[src/rtl/gravador_sequencia.sv]
// Records a sequence of single-button presses into a 16x4 memory with registered readback.
// Optional idle timeout in ESPERA is compiled in when the TIMEOUT_EN macro is defined.
`timescale 1ns/1ps

module gravador_sequencia #(
    parameter int LIMITE         = 16,
    parameter int TIMEOUT_CICLOS = 1000
) (
    input  logic       clock,
    input  logic       reset_n,
    input  logic       iniciar,
    input  logic [3:0] botoes,
    input  logic [3:0] rd_address,
    output logic [3:0] rd_data,
    output logic       gravando,
    output logic       pronto,
    output logic       erro,
    output logic [4:0] contagem,
    output logic       timeout
);

    typedef enum logic [2:0] {
        INICIAL,
        ESPERA,
        REGISTRA,
        SOLTA,
        FIM
    } estado_t;

    estado_t    estado;
    estado_t    proximo;
    logic [3:0] mem [16];
    logic [3:0] capturado;
    logic       limpa;
    logic       escreve;
    logic       captura;
    logic       erro_prox;
    logic       timeout_prox;
    logic       nenhum;
    logic       um_so;
    logic       estourou;

    assign nenhum = (botoes == 4'd0);
    assign um_so  = !nenhum && ((botoes & (botoes - 4'd1)) == 4'd0);

`ifdef TIMEOUT_EN
    localparam int TW = $clog2(TIMEOUT_CICLOS);

    logic [TW-1:0] ocioso;
    logic          parado;

    // Counts consecutive idle ESPERA cycles; any other cycle starts the count over.
    assign parado   = (estado == ESPERA) && !iniciar && nenhum;
    assign estourou = parado && (ocioso == TW'(TIMEOUT_CICLOS - 1));

    always_ff @(posedge clock or negedge reset_n) begin
        if (!reset_n) begin
            ocioso <= '0;
        end else if (parado && !estourou) begin
            ocioso <= ocioso + TW'(1);
        end else begin
            ocioso <= '0;
        end
    end
`else
    logic unused_cfg;

    assign unused_cfg = (TIMEOUT_CICLOS > 1);
    assign estourou   = 1'b0;
`endif

    // iniciar overrides everything, including a pending write in REGISTRA.
    always_comb begin
        proximo      = estado;
        limpa        = 1'b0;
        escreve      = 1'b0;
        captura      = 1'b0;
        erro_prox    = 1'b0;
        timeout_prox = 1'b0;
        if (iniciar) begin
            proximo = ESPERA;
            limpa   = 1'b1;
        end else begin
            case (estado)
                INICIAL: proximo = INICIAL;
                ESPERA: begin
                    if (estourou) begin
                        proximo      = FIM;
                        timeout_prox = 1'b1;
                    end else if (um_so) begin
                        proximo = REGISTRA;
                        captura = 1'b1;
                    end else if (!nenhum) begin
                        proximo   = SOLTA;
                        erro_prox = 1'b1;
                    end
                end
                REGISTRA: begin
                    escreve = 1'b1;
                    proximo = SOLTA;
                end
                SOLTA: begin
                    if (nenhum) begin
                        proximo = (contagem == 5'(LIMITE)) ? FIM : ESPERA;
                    end
                end
                FIM:     proximo = FIM;
                default: proximo = INICIAL;
            endcase
        end
    end

    always_ff @(posedge clock or negedge reset_n) begin
        if (!reset_n) begin
            estado    <= INICIAL;
            contagem  <= 5'd0;
            erro      <= 1'b0;
            timeout   <= 1'b0;
            rd_data   <= 4'd0;
            capturado <= 4'd0;
        end else begin
            estado  <= proximo;
            erro    <= erro_prox;
            timeout <= timeout_prox;
            rd_data <= mem[rd_address];
            if (captura) begin
                capturado <= botoes;
            end
            if (limpa) begin
                contagem <= 5'd0;
            end else if (escreve) begin
                contagem <= contagem + 5'd1;
            end
        end
    end

    // Memory is deliberately not reset; the read above sees pre-write contents.
    always_ff @(posedge clock) begin
        if (escreve) begin
            mem[contagem[3:0]] <= capturado;
        end
    end

    assign gravando = (estado == ESPERA) || (estado == REGISTRA) || (estado == SOLTA);
    assign pronto   = (estado == FIM);

endmodule
[config.mk]
export PLATFORM = ihp-sg13g2
export DESIGN_NAME = gravador_sequencia
export DESIGN_NICKNAME = d
export VERILOG_FILES = /design/src/rtl/gravador_sequencia.sv
export SDC_FILE = /design/constraint.sdc
export NUM_CORES = 1
export LEC_CHECK = 0
export ABC_AREA = 0
export BUFFER_PORTS_ARGS = -buffer_cell sg13g2_buf_2
export CORE_ASPECT_RATIO = 0.7
export CORE_MARGIN = 20
export CORE_UTILIZATION = 51
export CTS_BUF_LIST = sg13g2_buf_4 sg13g2_buf_8 sg13g2_buf_16
export DETAILED_ROUTE_END_ITERATION = 10
export GPL_TIMING_DRIVEN = 1
export PLACE_DENSITY = 0.72
export SYNTH_ARGS = -nofsm -noshare
export SYNTH_HDL_FRONTEND = slang
export SYNTH_SLANG_ARGS = --single-unit
[constraint.sdc]
create_clock -name clock -period 1.1 [get_ports clock]
set_clock_uncertainty 0.05 [all_clocks]
set_input_delay 0.22 -clock clock [delete_from_list [all_inputs] [get_ports clock]]
set_output_delay 0.22 -clock clock [all_outputs]
set_load 0.03 [all_outputs]
Word level (Yosys, flattened, before mapping)
Memories as Yosys holds them, arrays and structs flattened. A register that Yosys moved wholly into a read port is not among the register bits.
Cells that the tools add are included.
{ "totals": {"register_bits": 13, "mem_bits_rw": 64, "inputBits": 11, "n_memories": 1} }
{ "op_classes": {"n_addsub": 2, "n_eq_ne": 7, "n_mux": 20, "bitwise_logic": 1, "n_reduce_logical": 9} }
{ "memory_table": {"columns": ["memory", "words", "word_bits", "read_ports", "rd_clocked_by_memory_dff", "wr", "line_no", "rtl"], "rows": [
  ["mem", 16, 4, 1, 1, 1, "32", "logic [3:0] mem [16];"]
]} }
{ "op_table": {"columns": ["operator", "n"], "rows": [
  ["3-bit 2-to-1 mux", 5],
  ["1-bit 2-to-1 mux", 12],
  ["3-bit case mux with 4 select lines", 1],
  ["5-bit 2-to-1 mux", 2],
  ["4-bit zero test", 2],
  ["3-bit by 2-bit equality test with 1-bit output (second input constant)", 2],
  ["5-bit by 1-bit adder with 5-bit output (second input constant)", 1],
  ["5-bit equality test (second input constant)", 1],
  ["4-bit AND", 1],
  ["4-bit != test (second input constant)", 1],
  ["4-bit by 1-bit subtractor with 4-bit output (second input constant)", 1],
  ["3-bit by 1-bit equality test with 1-bit output (second input constant)", 1],
  ["3-bit equality test (second input constant)", 1],
  ["3-bit != test (second input constant)", 1],
  ["1-bit zero test", 2],
  ["1-bit logical OR", 2],
  ["2-bit AND reduction", 1],
  ["2-bit nonzero test", 1],
  ["1-bit logical AND", 1]
]} }

Depth between registers and ports, before layout
{ "depth": {"ltp_word": 7, "ltp_mapped": 5, "depth_no_buf": 4} }

Worst setup path after synthesis
Ideal clock, no wire load.
{ "synth_timing": {"path_kind": "reg-to-reg", "from": "register contagem[3]", "to": "memory mem[15][0]", "setup_ns": 0.122, "arrival_ns": 1.047, "setup_slack_ns": -0.119, "stages_incl_launch_ff": 6, "n_path_buf": 1, "period_less_slack_ns": 1.219, "cell_sequence": "dfrbpq_1 > buf_1 > nand2_1 > nor4_1 > nor2b_2 > mux2_1"} }
{ "synth_rtl": {"columns": ["item", "line_no", "rtl"], "rows": [
  ["start, declared", "18", "output logic [4:0] contagem,"],
  ["start signal, assigned", "132", "contagem <= contagem + 5'd1;"],
  ["end, declared", "32", null]
]} }
Straight into the memory's write port.

Final worst setup path
{ "layout_timing": {"from": "register estado[0]", "to": "memory mem[15][0]"} }
{ "layout_via": {"elab_chain_cells": 5} }
{ "layout_lines": {"columns": ["item", "line_no", "rtl"], "rows": [
  ["start, declared", "30", "estado_t estado;"],
  ["start signal, assigned", "122", "estado <= proximo;"],
  ["3-bit by 2-bit equality test with 1-bit output", "84", "case (estado)"],
  ["1-bit 2-to-1 mux", "84", null],
  ["1-bit 2-to-1 mux", "80", "if (iniciar) begin"],
  ["1-bit 2-to-1 mux", "139", "if (escreve) begin"],
  ["1-bit 2-to-1 mux (implied by the code)", "140", "mem[contagem[3:0]] <= capturado;"]
]} }
No other way between the ends.

==> flow_summary_export.csv <==
group,metric,value,unit
run_status,violations,"max-fanout violations, negative setup slack",
placed_design,post-dp-hpwl,8840,um
timing,finalSetupViolCount,26,
global_routing,antenna_found_initial,0,
finish,drive_gt1_frac,0.2222,
synthesis,synthXorXnorAreaFrac,0.01476,
setup_path,path_cells,"nand2b_2, buf_1, nor4_2, nor2b_2, buf_8, mux2_1",
timing,rsz0062_at_grt,"yes",
cts,numCtsBuffers,17,
finish,area_growth,32.02,%
floorplanning,core,13110,um^2
placed_design,dp_slack,-0.1697,ns
floorplanning,rows,25,
finish,final_area,9090,um^2
cts,clock-sinks,81,
synthesis,synth_compound_area_frac,0.02077,
hold_path,hold_path_class,"in -> async",
floorplanning,ios,24,
timing,tightestPinTransition,0.2357,ns
cts,clk_latency,0.29,ns
setup_path,crit_path_end_kind,"register",
pwr,finalPower,7946,uW
synthesis,synth-seq-area-share,0.5763,
route,via_per_inst,5.585,
floorplanning,dieArea,24550,um^2
synthesis,syn-instance-count,275,
timing,finalHoldViolations,0,
floorplanning,initial_utilization,0.5253,
route,drc,0,
finish,nFillCells,554,
floorplanning,die_y,137.2,um
timing,timing.final.crit_share,1.030,
pwr,leakage,0.3280,uW
route,metal3_length,5757,um
finish,antenna_cells,0,
setup_path,cp_slowest_cell,"dfrbpq_2",
cts,cts_tree,"built",
timing,fmax,882.8,MHz
route,ant_nets,0,
setup_path,cp_max_fo,6,
route,num_vias,2463,
route,wire_per_inst,26.14,um
route,wl_metal2,5686,um
synthesis,ys_seq_elements,81,
setup_path,crit_family,"simple AND/OR/NAND/NOR gates",
cts,cts_buffer_depth,2,
placed_design,place_congestion,0.4962,
timing,period_needed,1.133,ns
pwr,power_density,874.1,nW/um^2
timing,setup_ws,-0.03273,ns
cts,ctsHtreeMaxLevel,4,
global_routing,groute.usage.overall,0.06579,
finish,layout.nets,439,
setup_path,arrival,1.26,ns
cts,clkTransAtPathRegs,0.03,ns
route,drt_pass1_iterations,4,
synthesis,yosysWarningCount,1,
timing,drv_fanout,1,
global_routing,first_global_vias,2710,
timing,slew_headroom,0.9060,
floorplanning,die_w,178.9,um
cts,cts_hold_buf,0,
placed_design,io_buffer_count,22,
synthesis,ys_types,29,
route,drt-total-wl,11530,um
pwr,vdd_ir_drop_max,7.842,mV
synthesis,synth-simple-area-share,0.09223,
global_routing,grt_overflow,0,
setup_path,max_stage_delay,0.18,ns
floorplanning,tap_cells,0,
setup_path,crit_path_start_kind,"register",
timing,slew_violations,0,
synthesis,avgSynthCellArea,25.04,um^2
route,dr.max_layer_used,"Metal4",
setup_path,cp.buffers_inverters,2,
global_routing,grt_max_degree,17,
route,metal4WireLength,85,um
synthesis,synth.cell_area,6886,um^2
cts,clockRootBuffer,"buf_8",
setup_path,cp.required,1.22,ns
global_routing,grt_first_pass_wirelength,17740,um
route,initialDrtViolationCount,92,
flow_run,drv_cap,0,
run_status,status,"finished, violations left",
synthesis,synthMuxAreaShare,0.2677,
setup_path,crit_type,"reg -> reg",
synthesis,synth_comb_area_leader,"multiplexers",
placed_design,place_area,7996,um^2
[synthesized netlist by cell type]
cell,n,share of area
dfrbpq_1,81,0.58
mux2_1,68,0.18
nor2_1,17,0.018
mux4_1,16,0.089
nand2_1,15,0.016
buf_1,13,0.014
a22oi_1,9,0.014
xnor2_1,7,0.015
nor2b_1,6,0.0079
a21oi_1,5,0.0066
nand3_1,5,0.0066
inv_1,4,0.0032
nor3_1,4,0.0053
nor2b_2,3,0.0055
nor4_1,3,0.0047
nor4_2,3,0.0095
and2_1,2,0.0026
buf_2,2,0.0026
nand2b_1,2,0.0026
and4_1,1,0.0021
buf_16,1,0.0066
nand2b_2,1,0.0021
nand4_1,1,0.0016
nor3_2,1,0.0024
or2_2,1,0.0016
or3_1,1,0.0018
or3_2,1,0.0021
tiehi,1,0.0011
tielo,1,0.0011
[final timing paths]
path | startpoint | to | slack [ns] | cells after the start
max reg2reg | estado[0] | mem[15][0] | -0.03 | 6
min reg2reg | mem[8][0] | mem[8][0] | 0.26 | 1
max in group asynchronous | reset_n | estado[1] | 0.65 | 2
min | reset_n | erro | 0.06 | 1
min in group clock | botoes[0] | capturado[0] | 0.12 | 2
max | estado[0] | mem[15][0] | -0.03 | 6
[layout by cell type, fill, tap and decap left out, drive strengths merged]
cell and instances:
buf 104, dfrbpq 81, mux2 68, tiehi 64, inv 19, nor2 17
mux4 16, nand2 15, a22oi 9, nor2b 9, xnor2 7, nor4 6
nand3 5, a21oi 5, nor3 5, nand2b 3, and2 2, or3 2
or2 1, and4 1, nand4 1, tielo 1
[cell families after synthesis]
logic type | Yosys count
AND/OR/NAND/NOR | 67
buffers and inverters | 20
flip-flops | 81
other | 2
XOR/XNOR | 7
multiplexers | 84
AO/OA/AOI/OAI | 14
[registers in the layout (all words and copies together), names as in the netlist]
register and count:
mem 64, estado 3, contagem 5, erro 1, capturado 4, rd_data 4
[routing by layer]
metal,global-route usage,up-vias
Metal4,0,0
Metal2,0.1411,1104
Metal3,0.1231,24
Metal1,-,1335
Metal5,0,-
[stage by stage]
stage / util / TNS [ns] / std cells / hold WS [ns]
global route: 0.6934 / -3.106 / 441 / 0.04271
global placement: 0.6100 / -4.846 / 401 / 0.2589
CTS: 0.6850 / -0.4838 / 439 / 0.04588
detailed placement: 0.6100 / -5.672 / 401 / 0.2601
finish: 0.6934 / -0.4290 / 441 / 0.05575
floorplan: - / -1.226 / 338 / 0.2393
[repair_timing]
item | in CTS | in global routing
setup buffers | 6 | 2
endpoints found under the setup margin | 45 | 71
pin swaps | 7 | 8
endpoints found under the hold margin | 0 | 0
resized for setup | 15 | 17
[power by group]
group	switching [uW]	internal [uW]	total, uW
sequential	65.6	4170	4240
clock	987	2220	3200
combinational	287	220	507
total	1340	6610	7950
[layout make-up]
cell class,instances,area (um^2),area share
Inverter,4,21.77,0.002395
Timing Repair Buffer,87,1018,0.1120
Multi-Input combinational cell,172,2772,0.3050
Clock inverter,15,81.65,0.008982
Clock buffer,17,749.3,0.08244
Tie cell,65,471.7,0.05190
Sequential cell,81,3975,0.4373
[worst register-to-register path: cells and delay by family (launching register included)]
family	cells	stage delay [ns]
multiplexers	1	0.15
flip-flops	1	0.18
buffers and inverters	2	0.19
AND/OR/NAND/NOR	3	0.42
Note: power is estimated with default switching activity, not from simulation.
